This run uses the IHP SG13G2 PDK with a modified .lib file. The gates' delay, capacitance and power values were changed, so the results differ from those of the original IHP SG13G2. The other PDK files (.lef, .gds, wire RC) are unchanged.

## config.mk

```make
export PLATFORM = ihp-sg13g2
export DESIGN_NAME = alarm_sequencer
export DESIGN_NICKNAME = d
export VERILOG_FILES = /design/src/rtl/alarm_pkg.sv /design/src/rtl/alarm_time_counter.sv /design/src/rtl/alarm_sequencer.sv
export SDC_FILE = /design/constraint.sdc
export NUM_CORES = 1
export LEC_CHECK = 0
export BUFFER_PORTS_ARGS = -buffer_cell sg13g2_buf_2
export CAP_MARGIN = 0
export CORE_ASPECT_RATIO = 1.5
export CORE_UTILIZATION = 45
export CTS_CLUSTER_SIZE = 5
export DETAILED_ROUTE_END_ITERATION = 8
export HOLD_SLACK_MARGIN = 0.08
export LIB_FILES = /design/modified/sg13g2_stdcell_typ_1p20V_25C.lib
export PLACE_DENSITY = 0.71
export SLEW_MARGIN = 20
export SYNTH_ARGS = -nofsm -noshare
export SYNTH_HDL_FRONTEND = slang
export SYNTH_SLANG_ARGS = --single-unit
```

## constraint.sdc

```tcl
create_clock -name clock -period 1.2 [get_ports clock]
set_clock_uncertainty 0.2 [all_clocks]
set_input_delay 0.24 -clock clock [delete_from_list [all_inputs] [get_ports clock]]
set_output_delay 0.24 -clock clock [all_outputs]
set_load 0.005 [all_outputs]
```

## src/rtl/alarm_pkg.sv

```systemverilog
// Shared types and limits for the alarm sequencer: FSM state encoding,
// time field widths and the per-slot alarm record.
package alarm_pkg;

  localparam int HOUR_W = 5;
  localparam int MIN_W  = 6;

  localparam logic [HOUR_W-1:0] MAX_HOUR   = 5'd23;
  localparam logic [MIN_W-1:0]  MAX_MINUTE = 6'd59;

  typedef enum logic [1:0] {
    IDLE    = 2'd0,
    RINGING = 2'd1,
    SNOOZE  = 2'd2
  } alarm_state_e;

  typedef struct packed {
    logic              enable;
    logic [HOUR_W-1:0] hours;
    logic [MIN_W-1:0]  minutes;
  } alarm_slot_t;

  function automatic logic time_valid(input logic [HOUR_W-1:0] h,
                                      input logic [MIN_W-1:0]  m);
    return (h <= MAX_HOUR) && (m <= MAX_MINUTE);
  endfunction

endpackage

```

## src/rtl/alarm_time_counter.sv

```systemverilog
// Hour/minute time-of-day counter with load, minute tick and midnight wrap.
// new_minute pulses for one cycle after each tick-driven change only.
module alarm_time_counter
  import alarm_pkg::*;
(
  input  logic              clock,
  input  logic              reset,
  input  logic              min_tick,
  input  logic              set_time,
  input  logic [HOUR_W-1:0] hours,
  input  logic [MIN_W-1:0]  minutes,
  output logic [HOUR_W-1:0] cur_hours,
  output logic [MIN_W-1:0]  cur_minutes,
  output logic              new_minute
);

  logic load_ok;

  assign load_ok = set_time && time_valid(hours, minutes);

  always_ff @(posedge clock) begin
    if (reset) begin
      cur_hours   <= '0;
      cur_minutes <= '0;
      new_minute  <= 1'b0;
    end else begin
      new_minute <= 1'b0;
      if (load_ok) begin
        cur_hours   <= hours;
        cur_minutes <= minutes;
      end else if (min_tick) begin
        new_minute <= 1'b1;
        if (cur_minutes == MAX_MINUTE) begin
          cur_minutes <= '0;
          cur_hours   <= (cur_hours == MAX_HOUR) ? '0 : cur_hours + 5'd1;
        end else begin
          cur_minutes <= cur_minutes + 6'd1;
        end
      end
    end
  end

endmodule

```

## src/rtl/alarm_sequencer.sv

```systemverilog
// Alarm clock sequencer: NUM_SLOTS programmable alarms, ring/auto-stop FSM.
// Define ALARM_SNOOZE_EN to build in the snooze input and SNOOZE state.
module alarm_sequencer
  import alarm_pkg::*;
#(
  parameter  int NUM_SLOTS    = 4,
  parameter  int SNOOZE_MIN   = 5,
  parameter  int RING_MAX_MIN = 10,
  localparam int SLOT_W       = $clog2(NUM_SLOTS)
) (
  input  logic              clock,
  input  logic              reset,
  input  logic              min_tick,
  input  logic              set_time,
  input  logic [HOUR_W-1:0] hours,
  input  logic [MIN_W-1:0]  minutes,
  input  logic              cfg_wr,
  input  logic [SLOT_W-1:0] cfg_slot,
  input  logic [HOUR_W-1:0] cfg_hours,
  input  logic [MIN_W-1:0]  cfg_minutes,
  input  logic              cfg_enable,
  input  logic              snooze,
  input  logic              dismiss,
  output logic [HOUR_W-1:0] cur_hours,
  output logic [MIN_W-1:0]  cur_minutes,
  output logic              alarm_ringing,
  output logic [SLOT_W-1:0] ring_slot
);

  localparam logic [3:0] RING_LAST = 4'(RING_MAX_MIN - 1);

  alarm_state_e      state, state_n;
  logic [3:0]        min_cnt, min_cnt_n;
  logic [SLOT_W-1:0] ring_slot_n;
  logic              new_minute;
  alarm_slot_t       slots [NUM_SLOTS];
  logic              match_any;
  logic [SLOT_W-1:0] match_idx;
  logic              cfg_ok;

  alarm_time_counter u_time (
    .clock       (clock),
    .reset       (reset),
    .min_tick    (min_tick),
    .set_time    (set_time),
    .hours       (hours),
    .minutes     (minutes),
    .cur_hours   (cur_hours),
    .cur_minutes (cur_minutes),
    .new_minute  (new_minute)
  );

  assign cfg_ok = cfg_wr && time_valid(cfg_hours, cfg_minutes);

  // Slot table: an index with no backing slot simply matches no loop entry.
  always_ff @(posedge clock) begin
    if (reset) begin
      for (int i = 0; i < NUM_SLOTS; i++) begin
        slots[i] <= '0;
      end
    end else if (cfg_ok) begin
      for (int i = 0; i < NUM_SLOTS; i++) begin
        if (cfg_slot == SLOT_W'(i)) begin
          slots[i] <= '{enable: cfg_enable, hours: cfg_hours, minutes: cfg_minutes};
        end
      end
    end
  end

  // Scan high-to-low so the lowest matching index is the one left standing.
  always_comb begin
    match_any = 1'b0;
    match_idx = '0;
    for (int i = NUM_SLOTS - 1; i >= 0; i--) begin
      if (slots[i].enable && slots[i].hours == cur_hours &&
          slots[i].minutes == cur_minutes) begin
        match_any = 1'b1;
        match_idx = SLOT_W'(i);
      end
    end
  end

`ifdef ALARM_SNOOZE_EN
  localparam logic [3:0] SNOOZE_LAST = 4'(SNOOZE_MIN - 1);
`else
  logic unused_snooze;
  assign unused_snooze = snooze;
`endif

  always_comb begin
    state_n     = state;
    min_cnt_n   = min_cnt;
    ring_slot_n = ring_slot;
    case (state)
      IDLE: begin
        if (new_minute && match_any) begin
          state_n     = RINGING;
          min_cnt_n   = '0;
          ring_slot_n = match_idx;
        end
      end
      RINGING: begin
        if (dismiss) begin
          state_n = IDLE;
        end
`ifdef ALARM_SNOOZE_EN
        else if (snooze) begin
          state_n   = SNOOZE;
          min_cnt_n = '0;
        end
`endif
        else if (min_tick) begin
          if (min_cnt == RING_LAST) begin
            state_n = IDLE;
          end else begin
            min_cnt_n = min_cnt + 4'd1;
          end
        end
      end
`ifdef ALARM_SNOOZE_EN
      SNOOZE: begin
        if (dismiss) begin
          state_n = IDLE;
        end else if (min_tick) begin
          if (min_cnt == SNOOZE_LAST) begin
            state_n   = RINGING;
            min_cnt_n = '0;
          end else begin
            min_cnt_n = min_cnt + 4'd1;
          end
        end
      end
`endif
      default: state_n = IDLE;
    endcase
  end

  // alarm_ringing is registered from the next state so it tracks state exactly.
  always_ff @(posedge clock) begin
    if (reset) begin
      state         <= IDLE;
      min_cnt       <= '0;
      ring_slot     <= '0;
      alarm_ringing <= 1'b0;
    end else begin
      state         <= state_n;
      min_cnt       <= min_cnt_n;
      ring_slot     <= ring_slot_n;
      alarm_ringing <= (state_n == RINGING);
    end
  end

endmodule
```

## ihp-sg13g2_excerpts/config.mk

```make
# Some lines of ihp-sg13g2/config.mk
# The design's config.mk overrides what is set with ?=.
export DONT_USE_CELLS += \
sg13g2_lgcp_1 \
sg13g2_sighold \
sg13g2_slgcp_1 \
sg13g2_dfrbp_2
export MIN_ROUTING_LAYER    ?= Metal2
export MAX_ROUTING_LAYER    ?= Metal5
```

## ihp-sg13g2_excerpts/tech.lef

```lef
# Some lines of ihp-sg13g2/lef/sg13g2_tech.lef
LAYER Metal1
  TYPE ROUTING ;
  DIRECTION HORIZONTAL ;
  PITCH 0.42 ;
  WIDTH 0.16 ;
END Metal1
LAYER Metal2
  TYPE ROUTING ;
  DIRECTION VERTICAL ;
  PITCH 0.48 ;
  WIDTH 0.20 ;
END Metal2
LAYER Metal3
  TYPE ROUTING ;
  DIRECTION HORIZONTAL ;
  PITCH 0.42 ;
  WIDTH 0.20 ;
END Metal3
LAYER Metal4
  TYPE ROUTING ;
  DIRECTION VERTICAL ;
  PITCH 0.48 ;
  WIDTH 0.20 ;
END Metal4
LAYER Metal5
  TYPE ROUTING ;
  DIRECTION HORIZONTAL ;
  PITCH 0.42 ;
  WIDTH 0.20 ;
END Metal5
# Some lines of ihp-sg13g2/lef/sg13g2_stdcell.lef
SITE CoreSite
  CLASS CORE ;
  SIZE 0.48 BY 3.78 ;
END CoreSite
```

## ihp-sg13g2_excerpts/setRC.tcl

```tcl
# Some lines of ihp-sg13g2/setRC.tcl
# kohm/um and pF/um, for estimates until the routed wires are extracted.
set_layer_rc -layer Metal2 -resistance 2.53519E-03 -capacitance 1.69121E-04
set_layer_rc -layer Metal3 -resistance 1.54329E-03 -capacitance 1.82832E-04
set_layer_rc -layer Metal4 -resistance 6.31424E-04 -capacitance 1.66454E-04
set_layer_rc -layer Metal5 -resistance 6.84051E-04 -capacitance 8.57431E-05
set_wire_rc -signal -resistance 2.07259E-03 -capacitance 1.73072E-04
set_wire_rc -clock -resistance 2.48603E-03 -capacitance 1.44812E-04
```

## ihp-sg13g2_excerpts/modified/cells.lib

```liberty
/* modified .lib (not the original values) */
/* An excerpt, not the whole library; the values are the modified ones that the flow read. It holds,
   for a selection of cell families, the type with the most total area after synthesis of run 1.
   Some cells of the worst setup path after synthesis of run 1 are included. Some of that path's
   arcs have their delay table, with only the index points near the path's slews and loads. Of an
   arc's conditions, only those that set its delay on the path are kept. Further tables are
   examples, with their first few index points only. Other cells, attributes and tables are omitted.
   */
/* /design/modified/sg13g2_stdcell_typ_1p20V_25C.lib (modified) */
library (sg13g2_stdcell_typ_1p20V_25C) {
  delay_model : table_lookup;
  capacitive_load_unit (1,pf);
  leakage_power_unit : "1pW";
  time_unit : "1ns";
  voltage_unit : "1V";
  nom_voltage : 1.2;
  power_lut_template (POWER_7x7ds1) {
    variable_1 : input_transition_time;
    variable_2 : total_output_net_capacitance;
  }
  lu_table_template (TIMING_DELAY_7x7ds1) {
    variable_1 : input_net_transition;
    variable_2 : total_output_net_capacitance;
  }
  power_lut_template (passive_POWER_7x1ds1) {
    variable_1 : input_transition_time;
  }
  cell (sg13g2_a21oi_1) {
    area : 9.072;
    cell_leakage_power : 242.691;
    pin (Y) {
      direction : "output";
      function : "!((A1*A2)+B1)";
      timing () {
        related_pin : "A1";
        timing_sense : negative_unate;
        timing_type : combinational;
        cell_rise (TIMING_DELAY_7x7ds1) {
          index_1 ("0.0186, 0.0966, 0.174");
          index_2 ("0.001, 0.0234, 0.039");
          values ( \
            "0.0328371, 0.125092, 0.188115", \
            "0.0508535, 0.147813, 0.211133", \
            "0.0607156, 0.166916, 0.231042" \
          );
        }
      }
    }
    pin (A1) {
      direction : "input";
      capacitance : 0.00331531;
    }
    pin (A2) {
      direction : "input";
      capacitance : 0.00335444;
    }
    pin (B1) {
      direction : "input";
      capacitance : 0.00316612;
    }
  }
  cell (sg13g2_and2_1) {
    area : 9.072;
    cell_leakage_power : 286.229;
    pin (X) {
      direction : "output";
      function : "(A*B)";
      timing () {
        related_pin : "A";
        timing_sense : positive_unate;
        timing_type : combinational;
        cell_rise (TIMING_DELAY_7x7ds1) {
          index_1 ("0.0186, 0.0966");
          index_2 ("0.001, 0.0234, 0.039");
          values ( \
            "0.053701, 0.109416, 0.144816", \
            "0.0797746, 0.136278, 0.171616" \
          );
        }
      }
    }
    pin (A) {
      direction : "input";
      capacitance : 0.00256799;
    }
    pin (B) {
      direction : "input";
      capacitance : 0.00256148;
    }
  }
  cell (sg13g2_buf_8) {
    area : 23.5872;
    cell_leakage_power : 1690.16;
    pin (X) {
      direction : "output";
      function : "A";
      timing () {
        related_pin : "A";
        timing_sense : positive_unate;
        timing_type : combinational;
        cell_rise (TIMING_DELAY_7x7ds1) {
          index_1 ("0.0186, 0.0966, 0.174");
          index_2 ("0.001, 0.1872, 0.312");
          values ( \
            "0.0497247, 0.114553, 0.153594", \
            "0.0833739, 0.149249, 0.188158", \
            "0.105266, 0.172888, 0.211713" \
          );
        }
      }
    }
    pin (A) {
      direction : "input";
      capacitance : 0.00736657;
    }
  }
  cell (sg13g2_dfrbpq_1) {
    area : 48.9888;
    cell_leakage_power : 985.296;
    pin (Q) {
      direction : "output";
      function : "IQ";
      timing () {
        related_pin : "CLK";
        timing_sense : non_unate;
        timing_type : rising_edge;
        cell_rise (TIMING_DELAY_7x7ds1) {
          index_1 ("0.0186, 0.0966");
          index_2 ("0.001, 0.0234, 0.039");
          values ( \
            "0.154749, 0.21934, 0.262223", \
            "0.191944, 0.257105, 0.300103" \
          );
        }
      }
    }
    pin (CLK) {
      direction : "input";
      capacitance : 0.00368367;
      internal_power () {
        rise_power (passive_POWER_7x1ds1) {
          index_1 ("0.0186, 0.0966, 0.174");
          values ( \
            "0.0122619, 0.0118332, 0.0118625" \
          );
        }
      }
    }
    pin (D) {
      direction : "input";
      capacitance : 0.00188809;
    }
    pin (RESET_B) {
      direction : "input";
      capacitance : 0.00676526;
    }
    ff (IQ,IQN) {
      clear : "RESET_B'";
      clocked_on : "CLK";
      next_state : "D";
    }
  }
  cell (sg13g2_inv_1) {
    area : 5.4432;
    cell_leakage_power : 143.647;
    pin (Y) {
      direction : "output";
      function : "!(A)";
      timing () {
        related_pin : "A";
        timing_sense : negative_unate;
        timing_type : combinational;
        cell_rise (TIMING_DELAY_7x7ds1) {
          index_1 ("0.0186, 0.0966, 0.174");
          index_2 ("0.001, 0.0234, 0.039");
          values ( \
            "0.0178913, 0.0738603, 0.111479", \
            "0.0346551, 0.11082, 0.149938", \
            "0.0430296, 0.140096, 0.183776" \
          );
        }
      }
    }
    pin (A) {
      direction : "input";
      capacitance : 0.00346961;
    }
  }
  cell (sg13g2_mux2_1) {
    area : 18.144;
    cell_leakage_power : 514.849;
    pin (X) {
      direction : "output";
      function : "(!S*A0)+(S*A1)";
      timing () {
        related_pin : "S";
        timing_sense : negative_unate;
        timing_type : combinational;
        when : "(A0 * !A1)";
        cell_rise (TIMING_DELAY_7x7ds1) {
          index_1 ("0.0966, 0.174");
          index_2 ("0.001, 0.0234");
          values ( \
            "0.138443, 0.202934", \
            "0.157703, 0.22217" \
          );
        }
      }
    }
    pin (A0) {
      direction : "input";
      capacitance : 0.00294738;
    }
    pin (A1) {
      direction : "input";
      capacitance : 0.00305769;
    }
    pin (S) {
      direction : "input";
      capacitance : 0.00535333;
    }
  }
  cell (sg13g2_nand2_1) {
    area : 7.2576;
    cell_leakage_power : 157.616;
    pin (Y) {
      direction : "output";
      function : "!(A*B)";
      internal_power () {
        related_pin : "B";
        rise_power (POWER_7x7ds1) {
          index_1 ("0.0186, 0.0966, 0.174");
          index_2 ("0.001, 0.0234, 0.039");
          values ( \
            "0.00237851, 0.00255841, 0.00252831", \
            "0.00219249, 0.00239242, 0.00239876", \
            "0.00233435, 0.00231723, 0.00236247" \
          );
        }
      }
    }
    pin (A) {
      direction : "input";
      capacitance : 0.00380943;
    }
    pin (B) {
      direction : "input";
      capacitance : 0.00393112;
    }
  }
  cell (sg13g2_nand4_1) {
    area : 10.8864;
    pin (Y) {
      direction : "output";
      function : "!(A*B*C*D)";
      timing () {
        related_pin : "D";
        timing_sense : negative_unate;
        timing_type : combinational;
        cell_fall (TIMING_DELAY_7x7ds1) {
          index_1 ("0.0966, 0.174");
          index_2 ("0.001, 0.0234");
          values ( \
            "0.0935628, 0.249387", \
            "0.10879, 0.269555" \
          );
        }
      }
    }
    pin (A) {
      direction : "input";
      capacitance : 0.00378976;
    }
    pin (B) {
      direction : "input";
      capacitance : 0.00397365;
    }
    pin (C) {
      direction : "input";
      capacitance : 0.00399837;
    }
    pin (D) {
      direction : "input";
      capacitance : 0.00395913;
    }
  }
  cell (sg13g2_nor2b_1) {
    area : 9.072;
    cell_leakage_power : 200.597;
    pin (Y) {
      direction : "output";
      function : "!(A+!B_N)";
    }
    pin (A) {
      direction : "input";
      capacitance : 0.00263113;
    }
    pin (B_N) {
      direction : "input";
      capacitance : 0.00203934;
    }
  }
  cell (sg13g2_nor4_2) {
    area : 21.7728;
    pin (Y) {
      direction : "output";
      function : "!(A+B+C+D)";
      timing () {
        related_pin : "C";
        timing_sense : negative_unate;
        timing_type : combinational;
        cell_rise (TIMING_DELAY_7x7ds1) {
          index_1 ("0.0186, 0.0966, 0.174");
          index_2 ("0.001, 0.0468");
          values ( \
            "0.0512342, 0.205243", \
            "0.0644924, 0.219872", \
            "0.0734048, 0.233474" \
          );
        }
      }
    }
    pin (A) {
      direction : "input";
      capacitance : 0.00518299;
    }
    pin (B) {
      direction : "input";
      capacitance : 0.00514544;
    }
    pin (C) {
      direction : "input";
      capacitance : 0.00510485;
    }
    pin (D) {
      direction : "input";
      capacitance : 0.00498057;
    }
  }
  cell (sg13g2_o21ai_1) {
    area : 9.072;
    cell_leakage_power : 295.071;
    pin (Y) {
      direction : "output";
      function : "!((A1+A2)*B1)";
      timing () {
        related_pin : "A1";
        timing_sense : negative_unate;
        timing_type : combinational;
        cell_rise (TIMING_DELAY_7x7ds1) {
          index_1 ("0.0186, 0.0966, 0.174");
          index_2 ("0.001, 0.0234");
          values ( \
            "0.0594889, 0.199028", \
            "0.08486, 0.227868", \
            "0.101357, 0.252551" \
          );
        }
      }
    }
    pin (A1) {
      direction : "input";
      capacitance : 0.00407958;
    }
    pin (A2) {
      direction : "input";
      capacitance : 0.00404213;
    }
    pin (B1) {
      direction : "input";
      capacitance : 0.00388365;
    }
  }
  cell (sg13g2_or2_1) {
    area : 9.072;
    cell_leakage_power : 151.661;
    pin (X) {
      direction : "output";
      function : "(A+B)";
      timing () {
        related_pin : "A";
        timing_sense : positive_unate;
        timing_type : combinational;
        cell_rise (TIMING_DELAY_7x7ds1) {
          index_1 ("0.0186, 0.0966, 0.174");
          index_2 ("0.001, 0.0234");
          values ( \
            "0.0563667, 0.122341", \
            "0.0935304, 0.160028", \
            "0.117497, 0.184864" \
          );
        }
      }
    }
    pin (A) {
      direction : "input";
      capacitance : 0.00271563;
    }
    pin (B) {
      direction : "input";
      capacitance : 0.00252683;
    }
  }
  cell (sg13g2_tiehi) {
    area : 7.2576;
    cell_leakage_power : 73.7439;
    pin (L_HI) {
      direction : "output";
      function : "1";
    }
  }
  cell (sg13g2_xor2_1) {
    area : 14.5152;
    cell_leakage_power : 334.519;
    pin (X) {
      direction : "output";
      function : "(A^B)";
      timing () {
        related_pin : "A";
        timing_sense : non_unate;
        timing_type : combinational;
        cell_rise (TIMING_DELAY_7x7ds1) {
          index_1 ("0.0186, 0.0966");
          index_2 ("0.001, 0.0234, 0.039");
          values ( \
            "0.0352357, 0.1144, 0.16862", \
            "0.0524038, 0.13426, 0.188656" \
          );
        }
      }
      internal_power () {
        related_pin : "B";
        rise_power (POWER_7x7ds1) {
          index_1 ("0.0186, 0.0966, 0.174");
          index_2 ("0.001, 0.0234, 0.039");
          values ( \
            "0.0138783, 0.0130605, 0.0126378", \
            "0.0125173, 0.0124089, 0.0121357", \
            "0.0122133, 0.0122547, 0.0120542" \
          );
        }
      }
    }
    pin (A) {
      direction : "input";
      capacitance : 0.00505584;
    }
    pin (B) {
      direction : "input";
      capacitance : 0.00451934;
    }
  }
}
```

(results with the modified .lib)
The excerpt's cells in the synthesized netlist of run 1:

Cells by type
* dfrbpq_1: count 67, total area 3282.2 µm²
* nand2_1: count 71, total area 515.3 µm²
* xor2_1: count 27, total area 391.9 µm²
* mux2_1: count 21, total area 381.0 µm²
* o21ai_1: count 31, total area 281.2 µm²
* nor2b_1: count 28, total area 254.0 µm²
* buf_8: count 5, total area 117.9 µm²
* a21oi_1: count 11, total area 99.8 µm²
* nand4_1: count 9, total area 98.0 µm²
* and2_1: count 6, total area 54.4 µm²
* inv_1: count 8, total area 43.5 µm²
* or2_1: count 4, total area 36.3 µm²
* nor4_2: count 1, total area 21.8 µm²
* tiehi: count 1, total area 7.3 µm²
* other types (19): count 105, total area 1208.4 µm²
* all cells: count 395, total area 6793.1 µm²

Worst setup path after synthesis of run 1, arc by arc:

Ideal clock, no wire load.

* kind: input-to-reg
* arrival at the input port: 0.2400 ns

Arcs
* buf_8: timing arc A->X, edges rise->rise, slew at the input 0.0000 ns, load 0.0273 pF, cell delay 0.0508 ns, output arrival 0.2908 ns
* nand3_1: timing arc C->Y, edges rise->fall, slew at the input 0.0233 ns, load 0.0095 pF, cell delay 0.0949 ns, output arrival 0.3857 ns
* nor4_2: timing arc C->Y, edges fall->rise, slew at the input 0.0883 ns, load 0.0237 pF, cell delay 0.1400 ns, output arrival 0.5257 ns
* nand4_1: timing arc D->Y, edges rise->fall, slew at the input 0.1452 ns, load 0.0086 pF, cell delay 0.1567 ns, output arrival 0.6824 ns
* mux2_1: timing arc S->X, edges fall->rise, slew at the input 0.1159 ns, load 0.0027 pF, cell delay 0.1481 ns, output arrival 0.8306 ns
* nor2_1: timing arc B->Y, edges rise->fall, slew at the input 0.0302 ns, load 0.0025 pF, cell delay 0.0162 ns, output arrival 0.8468 ns
* nor3_1: timing arc C->Y, edges fall->rise, slew at the input 0.0139 ns, load 0.0019 pF, cell delay 0.0343 ns, output arrival 0.8811 ns

* arrival time: 0.8811 ns
* data required time: 0.8798 ns
* setup slack: -0.0013 ns

(results with the modified .lib)
==> metrics.md, run 1 <==
| Metric | Value |
|---|---|
| Worst-skew pair later-pin latency | `240 ps` |
| DR vias | `3314` |
| First-pass GRT wire length | `21150 um` |
| Nature of the critical path endpoint | `flop` |
| Pins over their fanout limit | `1` |
| CTS tree | `done` |
| Static Leak | `616.5 nW` |
| Synthesized cell area | `6793 um2` |
| Slew @ Worst Pin | `166.1 ps` |
| Crit-path cells | `buf_2 -> xnor2_1 -> nand4_1 -> or4_1 -> and4_2 -> nand2_2 -> a221oi_1` |
| Min-delay worst type | `in -> reg` |
| Per-cell routed wire length | `22.32 um` |
| Synthesized area per cell | `17.20 um2` |
| Slew headroom | `93.38%` |
| Deepest clock path buffer count | `2` |
| Synth area leader | `dfrbpq_1` |
| Sw frac | `16.37%` |
| Crit path time final | `1210 ps` |
| Die area | `25100 um2` |
| Compound-gate portion of the synthesized area | `7.051%` |
| Simple-gate portion of the synthesized area | `21.15%` |
| GPL Wtd Cong | `0.4569` |
| # diodes | `0` |
| Netlist cell types | `33` |
| Logic pwr share | `8.5%` |
| Post-synthesis sequential area ratio | `48.32%` |
| Worst vdd ir | `4.958 mV` |
| Pre-antenna DRT Iters | `4` |
| Post-DR vias/cell | `5.345` |
| Final critical-path share of the clock period | `100.8%` |
| Outcome | `complete, but fails checks` |
| Largest cells by area after synthesis | `dfrbpq_1, nand2_1, xor2_1, mux2_1, xnor2_1` |
| Fillers | `731` |
| Critical Path Max Stage Delay | `200 ps` |
| Antenna violations before repair | `0` |
| Synth Instances | `395` |
| Root Buffer | `buf_8` |
| Drt drc | `0` |
| Buffers on Ports | `44` |
| Final worst slack | `-9.832 ps` |
| 1st-iter DRT viols | `155` |
| Pint | `5.931 mW` |
| Maximum clock rate | `826.6 MHz` |
| RSZ-0062 raised after global routing | `true` |
| CP Class | `reg -> reg` |
| Pin count of the biggest net entering global routing | `17` |
| Fraction of final layout cells sized beyond drive strength 1 | `19.19%` |
| Inserted Clock Buffers | `17` |
| Total power draw | `7.092 mW` |
| CTS clk-pin slew, worst paths | `20 ps` |
| Dpl cells | `554` |
| Vias in the first global route | `3273` |
| Chip width | `135.3 um` |
| Hold Worst Slack | `77.67 ps` |
| Part of the power in the clock network | `42.0%` |
| Most frequent cell after synthesis | `nand2_1` |
| Psw | `1.161 mW` |
| Final hold vios | `0` |
| # clock sinks | `67` |
| Post-synthesis mux area share | `6.784%` |
| DRT Wirelength | `13840 um` |
| Violated checks | `max-fanout violations, negative setup slack` |
| Pins over their slew limit | `0` |
| CP max-delay cell | `dfrbpq_2` |
| Starting Density | `46.15%` |
| Placed cell area | `7954 um2` |
| CORE AREA | `14720 um2` |
| Synth top area share | `48.32%` |
| H-Tree Depth | `4` |
| Tap cells | `0` |
| Total track usage | `7.789%` |
| Top cells by count, synth | `nand2_1, dfrbpq_1, o21ai_1` |
| DP HPWL | `10520 um` |
| Core Rows | `39` |
| Worst EP required | `1120 ps` |
| CP startpoint kind | `flop` |
| Yosys warnings | `1` |
| Post-route ant nets | `0` |
| Xor/xnor cell area share of the yosys netlist | `11.32%` |
| Nets | `641` |
| Flop pwr share | `49.5%` |
| Design Area, Final | `9433 um2` |
| Die extent in y | `185.5 um` |
| Flops & latches, synth | `67` |
| Post-Layout Cell Count | `620` |
| GR Overflow Total | `0` |
| Max FO, Critical Path | `4` |
| Layout area overhead | `38.86%` |
| Largest family of logic cells by synthesized area | `simple AND/OR/NAND/NOR gates` |
| I/O pins | `46` |
| Cell area power density | `751.9 nW/um2` |
| Max-cap viol count | `0` |
| Setup-failing EPs final | `2` |
| CP arrival | `1130 ps` |
| Top FF cell, synth | `dfrbpq_1` |
## layer usage
metal	global-route usage, %	up-vias	routed length (um)	part of all wire (%)
Metal1	-	1748	-	-
Metal2	22.27	1471	8255	60
Metal3	9.895	95	4935	36
Metal4	0.3869	0	645	4.7
Metal5	0	-	0	0
## worst paths after layout
path / start / to / slack [ps] / cells past startpoint
max: u_time.cur_minutes[1] / min_cnt[2] / -10 / 7
min: cfg_hours[4] / slots[2][10] / 80 / 4
max reg2reg: u_time.cur_minutes[1] / min_cnt[2] / -10 / 7
min reg2reg: slots[0][4] / slots[0][4] / 90 / 2
## layout by cell type (no fill, tap or decap), types with 3 or more instances in the layout
master	count
nand3_1	7
buf_16	16
dfrbpq_2	9
nor3_1	5
nor4_2	6
xor2_1	27
mux2_2	4
tiehi	67
a21oi_1	11
or2_1	4
buf_8	4
nand2_1	69
nor3_2	3
and2_1	6
nor2_1	11
dfrbpq_1	58
a221oi_1	5
o21ai_1	31
buf_1	55
nor2b_1	28
inv_1	21
nand2b_1	3
dlygate4sd3_1	27
xnor2_1	26
buf_2	70
nand4_1	9
mux2_1	21
## metrics by stage
step	setup WS (ps)	setup TNS [ps]	utilization (%)
final	-9.832	-18.91	64.09
after floorplan	11.56	0	-
after global placement	-67.25	-2012	54.04
after global routing	-45.79	-290.7	64.09
after detailed placement	-95.36	-3236	54.04
after CTS	3.683	0	63.28
## kinds of logic after synthesis
kind of cell | after synthesis
simple gates | 164
xor+xnor | 53
mux | 25
compound gates | 49
other cells | 1
flops | 67
buf+inv | 36
## flip-flops by register name (all words and copies together), names as in the netlist
| signal | flops |
|---|---|
| slots | 48 |
| u_time.cur_minutes | 6 |
| u_time.cur_hours | 5 |
| min_cnt | 4 |
| ring_slot | 2 |
| alarm_ringing | 1 |
| u_time.new_minute | 1 |
## what timing repair did
item	4_1_cts	5_1_grt
hold buffers	27	0
gates resized for setup	14	16
setup endpoints to repair	6	18
hold endpoints to repair	48	0
pin swaps	9	13
setup buffers	4	6
## worst max-delay path, delay by kind of cell, from the launching register on
| kind | cells | cell delay, ps |
|---|---|---|
| DFF | 1 | 200 |
| buffers and inverters | 1 | 80 |
| and+or+nand+nor | 4 | 490 |
| xor gates and xnor gates | 1 | 60 |
| AOI/OAI and AO/OA | 1 | 50 |
## power by group through the flow
| stage | sequential (mW) | clock (mW) | combinational [mW] |
|---|---|---|---|
| final | 3.51 | 2.98 | 0.606 |
| after floorplan | 3.51 | 0 | 0.344 |
| after detailed placement | 3.52 | 0 | 0.494 |
| after global placement | 3.52 | 0 | 0.486 |
| after CTS | 3.50 | 3.01 | 0.577 |
| after global routing | 3.51 | 3.11 | 0.656 |
## layout make-up
class | count | area (um2) | share of cell area, %
Tie cell | 67 | 486.3 | 5.155
Timing Repair Buffer | 156 | 1560 | 16.54
Inverter | 9 | 50.80 | 0.5386
Clock inverter | 13 | 70.76 | 0.7501
Sequential cell | 67 | 3299 | 34.97
Clock buffer | 17 | 749.3 | 7.944
Multi-Input combinational cell | 291 | 3217 | 34.10
No activity file was read; power rests on OpenSTA's default activity.
==> run 2, diff against run 1 <==
Settings changed: SETUP_SLACK_MARGIN set to 0.05, SYNTH_HIERARCHICAL set to 1.
(results with the modified .lib)
==> run 2 against run 1 <==
Effect of this change: the run still ends with max-fanout violations, negative setup slack unresolved; sequential power barely moved; clock-buffer cell count unchanged; worst setup slack got worse by 40 ps; fmax down 3.2%; worst hold slack improved by 13 ps; largest cell class unchanged; largest power group unchanged; highest routed layer unchanged.
==> metrics.md, run 2 <==
| Metric | Value |
|---|---|
| Metal4 routed WL | `585 um (-9.3%)` |
| Post-Layout Cell Count | `603 (-2.7%)` |
| Max reg flops | `48 (unchanged)` |
| Pins over their fanout limit | `1 (unchanged)` |
| Total track usage | `8.097% (+0.31 points)` |
| Area of the multi-input gates | `3244 um2 (+0.85%)` |
| DP HPWL | `10760 um (+2.3%)` |
| CP arrival | `1180 ps (+50 ps)` |
| Post-synthesis sequential area ratio | `48.47% (+0.16 points)` |
| Total power draw | `7.176 mW (+1.2%)` |
| Crit path time final | `1250 ps (+40.12 ps)` |
| Total negative slack | `-109.9 ps (-90.98 ps)` |
| Largest Register | `slots` |
| Pre-antenna DRT Iters | `4 (unchanged)` |
| Crit-path cells | `buf_8 -> xnor2_1 -> nand4_1 -> or3_1 -> nand4_1 -> buf_2 -> buf_1 -> a21o_1` |
| Fillers | `739 (+1.1%)` |
| Synthesized area per cell | `18.65 um2 (+8.5%)` |
| H-Tree Depth | `4 (unchanged)` |
| Largest cells by area after synthesis | `dfrbpq_1, mux2_1, xnor2_1, nor2b_1, xor2_1` |
| CP Class | `reg -> reg` |
| Final worst slack | `-49.95 ps (-40.12 ps)` |
| Netlist cell types | `29 (-12%)` |
| Most common cell after layout, fill and taps aside | `tiehi` |
| Core Rows | `39 (unchanged)` |
| Buffers on Ports | `44 (unchanged)` |
| Final Util | `64.63% (+0.54 points)` |
| First-pass GRT wire length | `21900 um (+3.5%)` |
| 1st-iter DRT viols | `184 (+19%)` |
| RSZ-0062 raised after global routing | `true` |
| CP startpoint kind | `flop` |
| Pins over their slew limit | `0 (unchanged)` |
| Drt drc | `0 (unchanged)` |
| Yosys warnings | `4 (+3)` |
| Worst-skew pair later-pin latency | `240 ps (about the same)` |
| Starting Density | `46.01% (-0.15 points)` |
| Synth top area share | `48.47% (+0.16 points)` |
| Critical Path Max Stage Delay | `210 ps (about the same)` |
| Die area | `25040 um2 (-0.25%)` |
| Static Leak | `606.4 nW (-1.6%)` |
| Nature of the critical path endpoint | `flop` |
| Root Buffer | `buf_8` |
| Outcome | `complete, but fails checks` |
| Worst vdd ir | `4.655 mV (-6.1%)` |
| GR Overflow Total | `0 (unchanged)` |
| Slew headroom | `92.74% (-0.63 points)` |
| WL Metal2 | `8471 um (+2.6%)` |
| Antenna violations before repair | `0 (unchanged)` |
| Max FO, Critical Path | `5 (+1)` |
| Dpl cells | `533 (-3.8%)` |
| I/O pins | `46 (unchanged)` |
| Top cells by count, synth | `dfrbpq_1, nor2b_1, mux2_1` |
| Slew @ Worst Pin | `182.0 ps (+15.87 ps)` |
| CTS clk-pin slew, worst paths | `20 ps (about the same)` |
| Delay-heaviest family, CP | `simple AND/OR/NAND/NOR gates` |
| Die extent in y | `185.2 um (-0.13%)` |
| Most frequent cell after synthesis | `dfrbpq_1` |
| Biggest regs | `slots: 48 flops, u_time/cur_minutes: 6 flops, u_time/cur_hours: 5 flops` |
| CTS tree | `done` |
| Metal3 Wirelength | `5131 um (+4.0%)` |
| Max-cap viol count | `0 (unchanged)` |
| DR vias | `3249 (-2.0%)` |
| Deepest clock path buffer count | `2 (unchanged)` |
| CP dominant cell by count | `nand4_1` |
| Synth area leader | `dfrbpq_1` |
| Fraction of final layout cells sized beyond drive strength 1 | `17.41% (-1.8 points)` |
| Sequential Area | `3302 um2 (+0.11%)` |
| Inserted Clock Buffers | `17 (unchanged)` |
| Final critical-path share of the clock period | `104.2% (+3.3 points)` |
| Post-DR vias/cell | `5.388 (+0.80%)` |
| # diodes | `0 (unchanged)` |
| Pin count of the biggest net entering global routing | `17 (unchanged)` |
| # clock sinks | `67 (unchanged)` |
| Setup-failing EPs final | `4 (+2)` |
| CORE AREA | `14720 um2 (unchanged)` |
| Maximum clock rate | `800.0 MHz (-3.2%)` |
| Layout area overhead | `40.49%` |
| DRT Wirelength | `14190 um (+2.5%)` |
| Min-delay worst type | `reg -> reg` |
| Chip width | `135.2 um (-0.12%)` |
| Most frequent cells in the layout | `tiehi, buf_2, buf_1` |
| CP bufs+invs | `3 (+2)` |
| Per-cell routed wire length | `23.53 um (+5.4%)` |
| Final hold vios | `0 (unchanged)` |
| Top FF cell, synth | `dfrbpq_1` |
| Worst EP required | `1130 ps (about the same)` |
| Synth Instances | `363 (-8.1%)` |
| Vias in the first global route | `3265 (-0.24%)` |
| Cell area power density | `754.4 nW/um2 (+0.33%)` |
| Post-route ant nets | `0 (unchanged)` |
| Violated checks | `max-fanout violations, negative setup slack` |
| GPL Wtd Cong | `0.4648 (+1.7%)` |
| Synthesized cell area | `6771 um2 (-0.32%)` |
| Nets | `624 (-2.7%)` |
| Flops & latches, synth | `67 (unchanged)` |
| Tap cells | `0 (unchanged)` |
| CP max-delay cell | `dfrbpq_2` |
run 2: cell count changes in the layout (fill, tap and decap cells not counted), moves of 5 or more:
cell     delta
nand2_1    -55
inv_1       +5
o21ai_1    -16
nand4_1     +6
nor3_1      +6
xor2_1     -15
and2_1      -5
xnor2_1    +14
nor2b_1    +22
nor4_2      -6
mux2_1     +28
buf_1       +7
run 2: metrics by stage:
stage / area, um2 / hold WS, ps / setup WS [ps]
3_3_place_gp: 8034 / 86.81 / -100.6
3_5_place_dp: 8034 / 89.85 / -116.8
6_report: 9513 / 90.28 / -49.95
4_1_cts: 9335 / 87.17 / -45.50
5_1_grt: 9513 / 91.79 / -132.2
2_1_floorplan: 7243 / 67.22 / 56.79
run 2: area by class of cell:
cell class	count	area share, %
timing repair buffer	158	16.63
inverter	14	0.8201
multi-input combinational	267	34.10
tie	67	5.112
clock buffer	17	7.877
clock inverter	13	0.7438
sequential	67	34.71
run 2: kinds of logic (layout without fill, tap and decap cells):
| kind of cell | after synthesis | in the layout | synth area share (%) |
|---|---|---|---|
| DFF | 67 | 67 | 48.47 |
| buffers and inverters | 27 | 202 | 3.617 |
| muxes | 49 | 49 | 13.13 |
| AOI/OAI and AO/OA | 32 | 32 | 4.742 |
| xor gates and xnor gates | 52 | 52 | 11.15 |
| and+or+nand+nor | 134 | 134 | 18.68 |
| other | 2 | 67 | 0.2144 |
run 2: report_power, final:
| part | switching (mW) | internal (mW) |
|---|---|---|
| combinational | 0.280 | 0.377 |
| sequential | 0.0490 | 3.48 |
| clock | 0.863 | 2.13 |
| total | 1.19 | 5.98 |
run 2: per-layer routing:
| layer | share of wire, % | GRT usage [%] |
|---|---|---|
| Metal5 | 0 | 0 |
| Metal4 | 4.1 | 0.3132 |
| Metal2 | 60 | 22.70 |
| Metal3 | 36 | 10.70 |
run 2: what timing repair did:
action,in CTS,in global routing
setup buffers,7,12
endpoints found under the setup margin,19,18
hold endpoints to repair,51,0
resized for setup,15,18
hold buffers,24,0
pin swaps,14,18
run 2: path summary, 6_finish.rpt:
kind / start / to / slack, ps / cells after the start
max: u_time/cur_hours[0] / alarm_ringing / -50 / 8
min reg2reg: ring_slot[0] / ring_slot[0] / 90 / 2
min: ring_slot[0] / ring_slot[0] / 90 / 2
max reg2reg: u_time/cur_hours[0] / alarm_ringing / -50 / 8
run 2: tightest hold or removal path: stages (launching register included):
cell and delay [ps]:
dfrbpq_1 180, inv_1 30, a221oi_1 40
==> run 3, diff against run 2 <==
Settings changed: CORE_ASPECT_RATIO 1.5 to not set, MAX_ROUTING_LAYER set to Metal4, SYNTH_HIERARCHICAL 1 to not set.
(results with the modified .lib)
==> run 3 against run 2 <==
Effect of this change: design area down 2.8%; the run still ends with max-fanout violations, negative setup slack unresolved; sequential power about the same; worst hold slack better by 0.80 ps; highest routed layer unchanged; clock power down 39%; largest power group unchanged; total power down 18%; critical endpoint is now min_cnt[3]; critical path type unchanged; routed wire length down 4.5%.
==> metrics.md, run 3 (synthesis results as in run 1) <==
| Metric | Value |
|---|---|
| CTS tree | `done` |
| Worst EP required | `1160 ps (+30 ps)` |
| Fillers | `752 (+1.8%)` |
| Slew @ Worst Pin | `171.7 ps (-10.30 ps)` |
| Nets | `651 (+4.3%)` |
| Inserted Clock Buffers | `17 (unchanged)` |
| DR vias | `3232 (-0.52%)` |
| Die area | `24920 um2 (-0.46%)` |
| Fraction of final layout cells sized beyond drive strength 1 | `20.32% (+2.9 points)` |
| GR Overflow Total | `0 (unchanged)` |
| Root Buffer | `buf_4` |
| Tap cells | `0 (unchanged)` |
| Pre-antenna DRT Iters | `4 (unchanged)` |
| Largest Register | `slots` |
| Buffers on Ports | `44 (unchanged)` |
| First-pass GRT wire length | `21350 um (-2.5%)` |
| Sequential Area | `3306 um2 (+0.11%)` |
| Pin count of the biggest net entering global routing | `17 (unchanged)` |
| RSZ-0062 raised after global routing | `true` |
| Most frequent cells in the layout | `buf_2, nand2_1, tiehi` |
| GPL Wtd Cong | `0.5749 (+24%)` |
| Max-cap viol count | `0 (unchanged)` |
| Setup-failing EPs final | `2 (-2)` |
| CORE AREA | `14810 um2 (+0.59%)` |
| H-Tree Depth | `4 (unchanged)` |
| Reg2Reg Depth | `6 (-2)` |
| CP arrival | `1160 ps (-20 ps)` |
| Area of the multi-input gates | `3230 um2 (-0.45%)` |
| Layout area overhead | `36.14%` |
| Most common cell after layout, fill and taps aside | `buf_2` |
| Post-DR vias/cell | `5.130 (-4.8%)` |
| Maximum clock rate | `828.2 MHz (+3.5%)` |
| WL Metal2 | `7361 um (-13%)` |
| Core Rows | `32 (-18%)` |
| Chip width | `157.9 um (+17%)` |
| Crit path time final | `1207 ps (-42.49 ps)` |
| # diodes | `0 (unchanged)` |
| Final Util | `62.46% (-2.2 points)` |
| Static Leak | `621.0 nW (+2.4%)` |
| Pins over their fanout limit | `1 (unchanged)` |
| Total track usage | `10.67% (+2.6 points)` |
| Hold Crit Depth | `2 (unchanged)` |
| 1st-iter DRT viols | `154 (-16%)` |
| Final worst slack | `-7.460 ps (+42.49 ps)` |
| DP HPWL | `10240 um (-4.8%)` |
| Worst-skew pair later-pin latency | `280 ps (+40 ps)` |
| Final critical-path share of the clock period | `100.6% (-3.5 points)` |
| Min-delay worst type | `reg -> reg` |
| Starting Density | `45.88% (-0.12 points)` |
| Hold Worst Slack | `91.08 ps (+0.7969 ps)` |
| Slew headroom | `93.15% (+0.41 points)` |
| Violated checks | `max-fanout violations, negative setup slack` |
| Final hold vios | `0 (unchanged)` |
| Worst vdd ir | `12.28 mV (+160%)` |
| Biggest regs | `slots: 48 flops, u_time.cur_minutes: 6 flops, u_time.cur_hours: 5 flops` |
| Drt drc | `0 (unchanged)` |
| Antenna violations before repair | `0 (unchanged)` |
| Vias in the first global route | `3413 (+4.5%)` |
| Max reg flops | `48 (unchanged)` |
| CP Class | `reg -> reg` |
| DP Worst Slack | `-97.25 ps (+19.51 ps)` |
| Pins over their slew limit | `0 (unchanged)` |
| Post-route ant nets | `0 (unchanged)` |
| Metal3 Wirelength | `5733 um (+12%)` |
| Cell area power density | `639.0 nW/um2 (-15%)` |
| I/O pins | `46 (unchanged)` |
| CP startpoint kind | `flop` |
| DRT Wirelength | `13550 um (-4.5%)` |
| Outcome | `complete, but fails checks` |
| # clock sinks | `67 (unchanged)` |
| Deepest clock path buffer count | `2 (unchanged)` |
| CTS clk-pin slew, worst paths | `30 ps (about the same)` |
| Per-cell routed wire length | `21.51 um (-8.6%)` |
| Metal4 routed WL | `454 um (-22%)` |
| Die extent in y | `157.9 um (-15%)` |
| Max FO, Critical Path | `5 (unchanged)` |
| Nature of the critical path endpoint | `flop` |
run 3: layout make-up:
type,count,share of cell area (%)
clock inverters,13,0.7652
tie cells,67,5.258
flip-flops and latches,67,35.75
multi-input cells,291,34.92
clock buffers,17,4.238
inverters,9,0.5886
repair buffers,166,18.48
run 3: critical path, stage by stage (launching register included):
cell	delay (ps)
dfrbpq_2	220
xnor2_1	60
nand4_1	150
or4_1	250
and4_2	110
nand2_2	40
a221oi_1	50
run 3: final timing paths:
path / start / end / slack [ps]
worst max-delay path: u_time.cur_minutes[2] / min_cnt[3] / -7
worst min-delay path: slots[0][8] / slots[0][8] / 90
worst max register to register: u_time.cur_minutes[2] / min_cnt[3] / -7
worst min register to register: slots[0][8] / slots[0][8] / 90
run 3: report_power, final:
part | internal, mW | switching [mW] | total [mW]
Sequential | 3.47 | 0.0418 | 3.51
Clock | 1.09 | 0.710 | 1.81
Combinational | 0.344 | 0.252 | 0.596
run 3: timing repair:
action / 4_1_cts / 5_1_grt
setup buffers: 11 / 5
pin swaps: 8 / 12
endpoints found under the setup margin: 23 / 43
hold buffers: 31 / 2
endpoints found under the hold margin: 63 / 6
gates resized for setup: 21 / 26
run 3: layer usage:
metal   GRT usage (%)  vias to the layer above  share of wire, %
Metal1              -                     1766                 -
Metal5              -                        -                 0
Metal3          11.78                       65                42
Metal2          19.37                     1401                54
Metal4         0.5518                        0               3.4
run 3: per-stage QoR:
step / instance area (um2) / cells / TNS, ps / power (mW)
2_1_floorplan: 7363 / 461 / 0 / 3.869
3_3_place_gp: 7962 / 555 / -2562 / 4.004
3_5_place_dp: 7962 / 555 / -3950 / 4.014
4_1_cts: 9085 / 627 / 0 / 5.911
5_1_grt: 9248 / 630 / -503.6 / 6.104
6_report: 9248 / 630 / -9.434 / 5.910
